$ cat src/rtl/w5300_common_regs_init_seq.sv
// W5300 common-register init sequencer: walks a register LUT over the host bus.
// Define W5300_INIT_VERIFY_EN to turn op=0 entries into read-verify accesses.
module w5300_common_regs_init_seq #(
    parameter int LUT_DEPTH = 12,
    parameter int T_SETUP   = 1,
    parameter int T_STROBE  = 4,
    parameter int T_RECOVER = 2
) (
    input  logic        clk,
    input  logic        rst,
    input  logic        start,
    output logic [5:0]  lut_index,
    input  logic [26:0] lut_data,
    output logic [9:0]  bus_addr,
    output logic [15:0] bus_dout,
    input  logic [15:0] bus_din,
    output logic        bus_oe,
    output logic        cs_n,
    output logic        wr_n,
    output logic        rd_n,
    output logic        busy,
    output logic        done,
    output logic        error,
    output logic [5:0]  err_index
);

    typedef enum logic [2:0] {
        S_IDLE, S_FETCH, S_SETUP, S_STROBE, S_RECOVER, S_DONE
    } state_t;

    localparam logic [5:0] LAST_IDX    = 6'(LUT_DEPTH - 1);
    localparam logic [3:0] SETUP_END   = 4'(T_SETUP - 1);
    localparam logic [3:0] STROBE_END  = 4'(T_STROBE - 1);
    localparam logic [3:0] RECOVER_END = 4'(T_RECOVER - 1);

    state_t      state_q, state_d;
    logic [5:0]  idx_q, idx_d;
    logic [3:0]  cnt_q, cnt_d;
    logic [26:0] entry_q, entry_d;
`ifdef W5300_INIT_VERIFY_EN
    logic        err_q, err_d;
    logic [5:0]  err_idx_q, err_idx_d;
`else
    logic        unused_din;
    assign unused_din = ^bus_din;
`endif

    always_comb begin
        state_d   = state_q;
        idx_d     = idx_q;
        cnt_d     = cnt_q;
        entry_d   = entry_q;
`ifdef W5300_INIT_VERIFY_EN
        err_d     = err_q;
        err_idx_d = err_idx_q;
`endif
        unique case (state_q)
            S_IDLE: begin
                if (start) begin
                    state_d = S_FETCH;
                    idx_d   = '0;
`ifdef W5300_INIT_VERIFY_EN
                    err_d     = 1'b0;
                    err_idx_d = '0;
`endif
                end
            end
            S_FETCH: begin
                entry_d = lut_data;
                cnt_d   = '0;
`ifdef W5300_INIT_VERIFY_EN
                state_d = S_SETUP;
`else
                // Reads are not performed: skip straight to the next entry
                if (lut_data[26]) begin
                    state_d = S_SETUP;
                end else if (idx_q == LAST_IDX) begin
                    state_d = S_DONE;
                end else begin
                    idx_d   = idx_q + 6'd1;
                    state_d = S_FETCH;
                end
`endif
            end
            S_SETUP: begin
                if (cnt_q == SETUP_END) begin
                    cnt_d   = '0;
                    state_d = S_STROBE;
                end else begin
                    cnt_d = cnt_q + 4'd1;
                end
            end
            S_STROBE: begin
                if (cnt_q == STROBE_END) begin
                    cnt_d   = '0;
                    state_d = S_RECOVER;
`ifdef W5300_INIT_VERIFY_EN
                    if (!entry_q[26] && bus_din != entry_q[15:0]) begin
                        err_d = 1'b1;
                        if (!err_q) err_idx_d = idx_q;
                    end
`endif
                end else begin
                    cnt_d = cnt_q + 4'd1;
                end
            end
            S_RECOVER: begin
                if (cnt_q == RECOVER_END) begin
                    cnt_d = '0;
                    if (idx_q == LAST_IDX) begin
                        state_d = S_DONE;
                    end else begin
                        idx_d   = idx_q + 6'd1;
                        state_d = S_FETCH;
                    end
                end else begin
                    cnt_d = cnt_q + 4'd1;
                end
            end
            S_DONE:  state_d = S_IDLE;
            default: state_d = S_IDLE;
        endcase
    end

    always_ff @(posedge clk) begin
        if (!rst) begin
            state_q   <= S_IDLE;
            idx_q     <= '0;
            cnt_q     <= '0;
            entry_q   <= '0;
`ifdef W5300_INIT_VERIFY_EN
            err_q     <= 1'b0;
            err_idx_q <= '0;
`endif
        end else begin
            state_q   <= state_d;
            idx_q     <= idx_d;
            cnt_q     <= cnt_d;
            entry_q   <= entry_d;
`ifdef W5300_INIT_VERIFY_EN
            err_q     <= err_d;
            err_idx_q <= err_idx_d;
`endif
        end
    end

    logic access;
    logic is_wr;
    assign access = (state_q == S_SETUP) || (state_q == S_STROBE);
    assign is_wr  = entry_q[26];

    assign lut_index = idx_q;
    assign cs_n      = !access;
    assign bus_addr  = access ? entry_q[25:16] : 10'd0;
    assign bus_oe    = access && is_wr;
    assign bus_dout  = (access && is_wr) ? entry_q[15:0] : 16'd0;
    assign wr_n      = !((state_q == S_STROBE) && is_wr);
    assign busy      = (state_q != S_IDLE);
    assign done      = (state_q == S_DONE);
`ifdef W5300_INIT_VERIFY_EN
    assign rd_n      = !((state_q == S_STROBE) && !is_wr);
    assign error     = err_q;
    assign err_index = err_idx_q;
`else
    assign rd_n      = 1'b1;
    assign error     = 1'b0;
    assign err_index = 6'd0;
`endif

endmodule

$ cat config.mk
export PLATFORM = ihp-sg13g2
export DESIGN_NAME = w5300_common_regs_init_seq
export DESIGN_NICKNAME = d
export VERILOG_FILES = /design/src/rtl/w5300_common_regs_init_seq.sv
export SDC_FILE = /design/constraint.sdc
export NUM_CORES = 1
export LEC_CHECK = 0
export BUFFER_PORTS_ARGS = -buffer_cell sg13g2_buf_2
export CAP_MARGIN = 40
export CORE_UTILIZATION = 49
export CTS_CLUSTER_SIZE = 4
export DETAILED_ROUTE_END_ITERATION = 8
export PLACE_DENSITY = 0.8
export SETUP_SLACK_MARGIN = 0.2
export SLEW_MARGIN = 15
export SYNTH_ARGS = -nofsm -noshare
export SYNTH_HDL_FRONTEND = slang
export SYNTH_SLANG_ARGS = --single-unit
$ cat constraint.sdc
create_clock -name clk -period 1.8 [get_ports clk]
set_input_delay 0.18 -clock clk [delete_from_list [all_inputs] [get_ports clk]]
set_output_delay 0.18 -clock clk [all_outputs]
set_load 0.01 [all_outputs]
==> impl_metrics.json, run 1 <==
{
  "reg2reg_setup_slack_ns": 0.53,
  "port_buffers": 66,
  "ir_worst_vdd_v": 0.00280,
  "initial_utilization_pct": 50.6,
  "yosysSeqAreaShare_pct": 45.8,
  "synthDominantAreaCellType": "sg13g2_dfrbpq_1",
  "place_ws_ns": 0.538,
  "die_area_sq_um": 16500,
  "p_clk_share_pct": 18.7,
  "setup.worst_path.end_class": "primary output",
  "tap_cells": 0,
  "die_height_um": 128,
  "first_iter_violations": 152,
  "layout-drive-gt1-share_pct": 20.6,
  "wirelength_um": 8910,
  "synth-warning-count": 1,
  "place.detailed.instances": 404,
  "clock_tree.htree_level_count": 3,
  "cts_hold_buf": 0,
  "worst_slew_margin_rel_pct": 90.5,
  "cts.sink_count": 40,
  "cts_post_setup_buffers_inserted": 0,
  "finalMaxSlewViolations": 0,
  "die_width_um": 128,
  "layout.core_utilization_pct": 62.3,
  "syn2layout_area_growth_pct": 23.2,
  "final_critical_path_setup_slack_ns": 0.425,
  "worstSetupPathType": "flop to primary output",
  "seq_power_share_pct": 66.3,
  "number_of_gates_resized_after_cts": 0,
  "synthesis.area_per_instance_sq_um": 14.6,
  "track_usage_pct": 7.72,
  "fmax_mhz": 727,
  "maximum_number_of_pins_on_one_net_before_global_route_repair": 9,
  "remaining_drc_errors": 0,
  "p_sw_share_pct": 20.2,
  "wl_per_cell_um": 21.6,
  "synth_comb_area_leader": "simple AND/OR/NAND/NOR gates",
  "critPathMaxFanout": 8,
  "synthesis.area_sq_um": 4270,
  "synth-seq-cells": 40,
  "required_ns": 1.62,
  "last_weighted_congestion_value_of_the_routability_driven_placer": 0.500,
  "timing.hold.worst.class": "primary input to flop",
  "final-setup-viol-count": 0,
  "yosys.area_share.xor_xnor_pct": 0.340,
  "grt_pass1_vias": 2326,
  "worstSkewPairLatency_ns": 0.22,
  "combPwrFrac_pct": 14.9,
  "cts.root.buffer_cell": "sg13g2_buf_4",
  "cellInternalPower_w": 0.00159,
  "critPathArrivalTime_ns": 1.20,
  "timing.max_cap.violations": 0,
  "place_hpwl_um": 7170,
  "power-per-cell-area_nw_per_um2": 377,
  "top_area_cell_type_share_of_the_netlist_area_pct": 45.8,
  "rows": 24,
  "grt_remaining_overflow": 0,
  "tightest_slew_ns": 0.237,
  "tritoncts": "built",
  "grt_first_pass_wirelength_um": 14300,
  "post_synth_and_or_nand_nor_area_fraction_pct": 25.1,
  "post_synth_main_area_contributors": "sg13g2_dfrbpq_1, sg13g2_o21ai_1, sg13g2_nand2_1",
  "max_fanout_violation_count": 0,
  "placeableCoreArea_sq_um": 8450,
  "finalNetCount": 461,
  "worst_setup_path_start_kind": "flop",
  "power.switching_w": 0.000402,
  "rsz0062_at_grt": "false",
  "antenna_violations_before_repair": 0,
  "drt.antenna.violating_nets": 0,
  "boundaryPins": 91,
  "fin_setup_tns_ns": 0,
  "run_status": "finished, final reports clean",
  "number_of_distinct_library_cells_after_synthesis": 33,
  "post_synth_mux_area_share_pct": 0.424,
  "avgViaCountPerCell": 5.52,
  "cts-buffers-inserted": 9,
  "fin_skew_ns": 0.00426,
  "post_layout_nonfiller_instances": 413,
  "n_antenna_cell": 0,
  "worst_slack_on_hold_paths_ns": 0.123,
  "final_period_minus_worst_setup_slack_ns": 1.38,
  "vias": 2279,
  "detail_route.first_pass.iterations": 4,
  "static-leakage-power_nw": 214,
  "clockBufferDepth": 2,
  "path_clk_slew_ns": 0.04,
  "instance_count_of_the_mapped_netlist": 293,
  "finalHoldViolCount": 0,
  "synth-compound-area-share_pct": 20.6,
  "finalCritPeriodShare_pct": 76.4
}
## worst paths after layout
check	start	to	cells after the start
min reg2reg	entry_q[20]	entry_q[20]	2
max	state_q[1]	bus_dout[12]	5
min	lut_data[11]	entry_q[11]	3
max reg2reg	state_q[1]	lut_index[0]	6
## state kept, by name, summed over array words and instances, names as in the netlist
name	flops
state_q	3
cnt_q	4
entry_q	27
lut_index	6
## layout by cell type (no fill, tap or decap), drive strengths merged, types with 7 or more instances in the layout
master / instances
nand2: 43
a21oi: 34
buf: 102
dfrbpq: 40
nand2b: 10
nor2: 10
o21ai: 45
tiehi: 41
nor3: 8
inv: 8
and2: 31
tielo: 7
## metal layers
metal,GRT usage (%),up-vias,wire length [um]
Metal5,0,-,0
Metal4,0.173,0,236
Metal3,11.4,53,3550
Metal2,20.4,1010,5120
Metal1,-,1216,-
## power groups by stage
stage / registers [W] / logic (W) / clock network, W
finish: 0.00132 / 0.000297 / 0.000373
global route: 0.00132 / 0.000336 / 0.000418
CTS: 0.00132 / 0.000294 / 0.000387
detailed placement: 0.00133 / 0.000292 / 0
global placement: 0.00133 / 0.000283 / 0
floorplan: 0.00132 / 0.000227 / 0
## synthesized netlist by cell type, drive strengths merged
master,count
and2,31
nand3b,2
mux2,1
a22oi,4
nor2b,5
tiehi,1
and3,2
dfrbpq,40
and4,1
xor2,1
a221oi,5
nor4,2
nor3,8
nand3,6
tielo,1
nand2,43
a21o,3
o21ai,45
nand4,2
inv,8
nor2,10
buf,28
nand2b,10
a21oi,34
## critical path, stage by stage (launching register included)
cell and delay (ns):
sg13g2_dfrbpq_1 0.24, sg13g2_nor2b_2 0.18, sg13g2_and2_1 0.17, sg13g2_buf_1 0.18, sg13g2_and2_1 0.13, sg13g2_buf_2 0.08
## kinds of logic after synthesis
| group | count (synthesis) |
|---|---|
| DFF | 40 |
| and+or+nand+nor | 122 |
| buffers and inverters | 36 |
| AOI/OAI and AO/OA | 91 |
| other | 2 |
| xor gates and xnor gates | 1 |
| muxes | 1 |
## through the flow
| stage | total power, W | area (sq um) |
|---|---|---|
| 2_1_floorplan | 0.00155 | 4610 |
| 3_5_place_dp | 0.00162 | 5130 |
| 4_1_cts | 0.00200 | 5270 |
| 5_1_grt | 0.00208 | 5270 |
| 3_3_place_gp | 0.00161 | 5130 |
| 6_report | 0.00199 | 5270 |
## final cells by class
type                    instances  area, sq um
clock buffers                   9          131
flip-flops and latches         40         1960
repair buffers                 93          795
tie cells                      48          348
fillers                       498         3180
multi-input cells             215         1990
inverters                       8         43.5
Note: power is estimated with default switching activity, not from simulation.
==> run 2, diff against run 1 <==
==> constraint.sdc (replaced) <==
create_clock -name clk -period 1.3 [get_ports clk]
set_input_delay 0.13 -clock clk [delete_from_list [all_inputs] [get_ports clk]]
set_output_delay 0.13 -clock clk [all_outputs]
set_load 0.01 [all_outputs]
==> impl_metrics.json, run 2 (synthesis gave the netlist of run 1 again) <==
{
  "largest_register_ffs": 27,
  "final_period_minus_worst_setup_slack_ns": 1.11,
  "setup.worst_path.end_class": "primary output",
  "drt.antenna.violating_nets": 0,
  "run_status": "finished, final reports clean",
  "grt_remaining_overflow": 0,
  "first_iter_violations": 226,
  "worst_slew_margin_rel_pct": 91.8,
  "antenna_violations_before_repair": 0,
  "die_area_sq_um": 16500,
  "critPathMaxFanout": 8,
  "timing.max_cap.violations": 0,
  "path_clk_slew_ns": 0.04,
  "fmax_mhz": 899,
  "finalNetCount": 495,
  "static-leakage-power_nw": 201,
  "max_fanout_violation_count": 0,
  "cts-buffers-inserted": 9,
  "finalHoldViolCount": 0,
  "detail_route.first_pass.iterations": 4,
  "largest_register": "entry_q",
  "tritoncts": "built",
  "port_buffers": 66,
  "finalMaxSlewViolations": 0,
  "critPathArrivalTime_ns": 0.98,
  "last_weighted_congestion_value_of_the_routability_driven_placer": 0.506,
  "timing.hold.worst.class": "primary input to flop",
  "layout-drive-gt1-share_pct": 27.1,
  "grt_first_pass_wirelength_um": 15100,
  "remaining_drc_errors": 0,
  "finalCritPeriodShare_pct": 85.5,
  "layout_common_cells": "sg13g2_buf_2, sg13g2_o21ai_1, sg13g2_nand2_1, sg13g2_tiehi, sg13g2_buf_1",
  "placeableCoreArea_sq_um": 8450,
  "final-setup-viol-count": 0,
  "die_height_um": 128,
  "rows": 24,
  "maximum_number_of_pins_on_one_net_before_global_route_repair": 9,
  "wirelength_um": 9920,
  "grt_pass1_vias": 2369,
  "clock_tree.htree_level_count": 3,
  "layout.core_utilization_pct": 67.0,
  "worstSetupPathType": "flop to primary output",
  "fin_setup_tns_ns": 0,
  "required_ns": 1.17,
  "cts.sink_count": 40,
  "rsz0062_at_grt": "true",
  "syn2layout_area_growth_pct": 32.4,
  "ir_worst_vdd_v": 0.00695,
  "cts.root.buffer_cell": "sg13g2_buf_4",
  "worstSkewPairLatency_ns": 0.23,
  "avgViaCountPerCell": 5.41,
  "wl_per_cell_um": 22.2,
  "place_hpwl_um": 7340,
  "power-per-cell-area_nw_per_um2": 501,
  "cts_hold_buf": 0,
  "boundaryPins": 91,
  "n_antenna_cell": 0,
  "clockBufferDepth": 2,
  "initial_utilization_pct": 50.6,
  "tap_cells": 0,
  "fin_skew_ns": 0.00487,
  "final_common_cell": "sg13g2_buf_2",
  "track_usage_pct": 8.20,
  "worst_setup_path_start_kind": "flop",
  "die_width_um": 128,
  "vias": 2417,
  "tightest_slew_ns": 0.206
}
==> run 2: changes by cell type in the layout (fill, tap and decap cells not counted), moves of 3 or more <==
| cell | change |
|---|---|
| sg13g2_buf_8 | +4 |
| sg13g2_nor3_2 | +3 |
| sg13g2_buf_2 | +19 |
| sg13g2_dfrbpq_1 | -6 |
| sg13g2_dfrbpq_2 | +6 |
| sg13g2_buf_1 | +10 |
| sg13g2_nor3_1 | -3 |
==> run 2: timing repair <==
item / in CTS / in global routing
pin swaps: 5 / 10
setup buffers: 9 / 16
endpoints found under the setup margin: 42 / 59
cloned: 0 / 0
resized for setup: 18 / 21
==> run 2: layout make-up <==
| cell class | instances | area [sq um] |
|---|---|---|
| repair buffers | 127 | 1150 |
| flip-flops and latches | 40 | 1970 |
| fillers | 452 | 2790 |
| tie cells | 48 | 348 |
| inverters | 8 | 43.5 |
| clock buffers | 9 | 131 |
| multi-input cells | 215 | 2020 |
==> run 2: worst max-delay path, cell delays in order, from the launching register on <==
cell and delay (ns):
sg13g2_dfrbpq_2 0.19, sg13g2_nor2b_2 0.12, sg13g2_and2_2 0.15, sg13g2_buf_8 0.10, sg13g2_and2_1 0.10, sg13g2_buf_2 0.09
==> run 2: metal layers <==
layer | GRT usage [%] | share of wire (%) | wire length [um]
Metal2 | 22.9 | 58 | 5790
Metal3 | 11.3 | 38 | 3720
Metal4 | 0 | 4.2 | 414
Metal5 | 0 | 0 | 0
==> run 2: where the power goes <==
group | internal (W) | total (W) | switching, W
Sequential | 0.00179 | 0.00182 | 0.0000358
Combinational | 0.000197 | 0.000483 | 0.000286
Clock | 0.000254 | 0.000527 | 0.000274
Total | 0.00224 | 0.00283 | 0.000595
==> run 2: final timing paths <==
kind | from | to | slack (ns) | depth (start not counted)
setup / recovery | state_q[1] | bus_dout[5] | 0.19 | 5
hold / removal | lut_data[7] | entry_q[7] | 0.07 | 3
setup reg to reg | lut_index[0] | state_q[2] | 0.21 | 5
hold reg to reg | entry_q[3] | entry_q[3] | 0.31 | 2
==> run 2: per-stage QoR <==
stage	std cells	setup WS [ns]	area (sq um)	hold slack [ns]	power, W
detailed placement	413	0.154	5200	0.296	0.00226
CTS	431	0.180	5460	0.0556	0.00281
global route	447	0.115	5660	0.0398	0.00295
finish	447	0.188	5660	0.0689	0.00283
global placement	413	0.190	5200	0.291	0.00224
floorplan	339	0.312	4610	0.217	0.00214
==> run 3, diff against run 2 <==
--- a/config.mk
+++ b/config.mk
@@ -10,6 +10,7 @@
 export CORE_UTILIZATION = 49
 export CTS_CLUSTER_SIZE = 4
 export DETAILED_ROUTE_END_ITERATION = 8
+export GPL_TIMING_DRIVEN = 0
 export PLACE_DENSITY = 0.8
 export SETUP_SLACK_MARGIN = 0.2
 export SLEW_MARGIN = 15
==> impl_metrics.json, run 3 (synthesis gave the netlist of run 1 again) <==
{
  "place_hpwl_um": 8230,
  "rsz0062_at_grt": "true",
  "initial_utilization_pct": 50.6,
  "boundaryPins": 91,
  "final_period_minus_worst_setup_slack_ns": 1.38,
  "max_fanout_violation_count": 0,
  "combPwrFrac_pct": 29.4,
  "antenna_violations_before_repair": 0,
  "ir_worst_vdd_v": 0.00491,
  "fmax_mhz": 726,
  "setup.worst_path.end_class": "flop",
  "slowest_delay_ns": 0.19,
  "worst_setup_endpoint": "lut_index[1]",
  "timing.hold.worst.class": "primary input to flop",
  "crit_path_top_delay_cell": "sg13g2_dfrbpq_2",
  "worst_slack_on_hold_paths_ns": 0.0717,
  "last_weighted_congestion_value_of_the_routability_driven_placer": 0.497,
  "worstSetupPathType": "flop to flop",
  "worstPathBufferInverterCount": 6,
  "grt_first_pass_wirelength_um": 18900,
  "fin_skew_ns": 0.00727,
  "path_common_cell": "sg13g2_buf_1",
  "wirelength_um": 14100,
  "track_usage_pct": 10.4,
  "layout-drive-gt1-share_pct": 41.7,
  "vias": 2996,
  "final_common_cell": "sg13g2_buf_2",
  "placeableCoreArea_sq_um": 8450,
  "timing.max_cap.violations": 0,
  "cts.sink_count": 40,
  "clockBufferDepth": 2,
  "finalMaxSlewViolations": 0,
  "cellInternalPower_w": 0.00258,
  "maximum_number_of_pins_on_one_net_before_global_route_repair": 9,
  "avgViaCountPerCell": 6.19,
  "static-leakage-power_nw": 171,
  "cp_num_cells": 10,
  "reg2reg_setup_slack_ns": -0.08,
  "tritoncts": "built",
  "worst_setup_path_start_kind": "flop",
  "largest_register_ffs": 27,
  "worst-r2r-cell-count": 10,
  "wl_per_cell_um": 29.2,
  "path_clk_slew_ns": 0.05,
  "critPathTopFamily": "buffers and inverters",
  "fill_cells": 275,
  "power.switching_w": 0.000785,
  "p_sw_share_pct": 23.4,
  "remaining_drc_errors": 0,
  "worstSkewPairLatency_ns": 0.23,
  "die_height_um": 128,
  "power-per-cell-area_nw_per_um2": 481,
  "seq_power_share_pct": 54.3,
  "port_buffers": 66,
  "run_status": "finished, violations left",
  "tightest_slew_ns": 0.278,
  "cts.root.buffer_cell": "sg13g2_buf_4",
  "final-setup-viol-count": 30,
  "r2r_end": "lut_index[1]",
  "violations": "negative setup slack",
  "required_ns": 1.38,
  "finalHoldViolCount": 0,
  "detail_route.first_pass.iterations": 4,
  "finalNetCount": 532,
  "layout_common_cells": "sg13g2_buf_2, sg13g2_o21ai_1, sg13g2_buf_1",
  "critPathArrivalTime_ns": 1.45,
  "worstSetupStartpoint": "state_q[1]",
  "worst_slew_margin_rel_pct": 88.9,
  "place_ws_ns": -0.376,
  "syn2layout_area_growth_pct": 63.5,
  "finalCritPeriodShare_pct": 106,
  "clock_tree.htree_level_count": 3,
  "grt_pass1_vias": 2754,
  "die_area_sq_um": 16500,
  "worstPathCellList": "buf_8, buf_16, buf_1, buf_16, nor2_2, and2_2, a21oi_2, buf_1, buf_1, a221oi_1",
  "worstReg2RegStart": "state_q[1]",
  "drt.antenna.violating_nets": 0,
  "die_width_um": 128,
  "grt_remaining_overflow": 0,
  "tap_cells": 0,
  "cts_hold_buf": 0,
  "p_clk_share_pct": 16.3,
  "cts-buffers-inserted": 9,
  "rows": 24,
  "critPathMaxFanout": 8,
  "final_critical_path_setup_slack_ns": -0.0774,
  "first_iter_violations": 310,
  "n_antenna_cell": 0,
  "largest_register": "entry_q"
}
-- run 3: cell types whose count changed in the layout (fill, tap and decap cells not counted), moves of 6 or more --
cell	change
sg13g2_nand2_2	+29
sg13g2_a21oi_2	+22
sg13g2_buf_1	+8
sg13g2_buf_8	+17
sg13g2_buf_2	-6
sg13g2_nand2_1	-29
sg13g2_buf_16	+14
sg13g2_a21oi_1	-22
-- run 3: worst min-delay path, stage by stage --
cell and delay [ns]:
sg13g2_buf_2 0.06, sg13g2_nand2_2 0.03, sg13g2_a21oi_1 0.05
-- run 3: power by group through the flow --
stage	Sequential, W	Combinational, W	Clock, W
final	0.00183	0.000987	0.000548
after global routing	0.00183	0.00104	0.000606
after CTS	0.00182	0.000843	0.000549
after detailed placement	0.00184	0.000471	0
after global placement	0.00183	0.000427	0
after floorplan	0.00183	0.000314	0
-- run 3: routing by layer --
| metal | vias up | wire [um] | GRT usage [%] |
|---|---|---|---|
| Metal3 | 230 | 5290 | 14.0 |
| Metal2 | 1399 | 7380 | 29.1 |
| Metal4 | 2 | 1460 | 0.606 |
| Metal1 | 1365 | - | - |
| Metal5 | - | 0 | 0 |
-- run 3: through the flow --
stage	total power [W]	instance area, sq um	instances	setup TNS [ns]	utilization, %
6_report	0.00336	6990	484	-1.28	82.8
3_5_place_dp	0.00231	5370	427	-7.52	63.5
3_3_place_gp	0.00226	5210	405	0	61.6
4_1_cts	0.00321	6680	468	-0.520	79.1
2_1_floorplan	0.00214	4610	339	0	-
5_1_grt	0.00347	6990	484	-3.57	82.8
-- run 3: worst min path at each step --
stage | start | end | slack [ns] | depth (start not counted)
after global routing | lut_data[13] | entry_q[13] | 0.05 | 3
after detailed placement | entry_q[20] | entry_q[20] | 0.30 | 2
after floorplan | rst | cnt_q[1] | 0.22 | 1
after global placement | entry_q[8] | entry_q[8] | 0.29 | 2
final | lut_data[11] | entry_q[11] | 0.07 | 3
after CTS | lut_data[13] | entry_q[13] | 0.06 | 3
-- run 3: timing repair --
| item | CTS | global route |
|---|---|---|
| cloned | 0 | 0 |
| setup buffers | 32 | 16 |
| endpoints found under the hold margin | 0 | 0 |
| pin swaps | 39 | 31 |
| endpoints found under the setup margin | 69 | 71 |
| resized for setup | 133 | 36 |
-- run 3: cell type report --
cell class | instances | area (sq um) | share of cell area (%)
multi-input combinational | 215 | 2260 | 32.3
timing repair buffer | 136 | 1790 | 25.7
sequential | 40 | 1960 | 28.1
inverter | 8 | 47.2 | 0.675
tie | 48 | 348 | 4.98
clock buffer | 9 | 131 | 1.87
buffer | 28 | 452 | 6.46
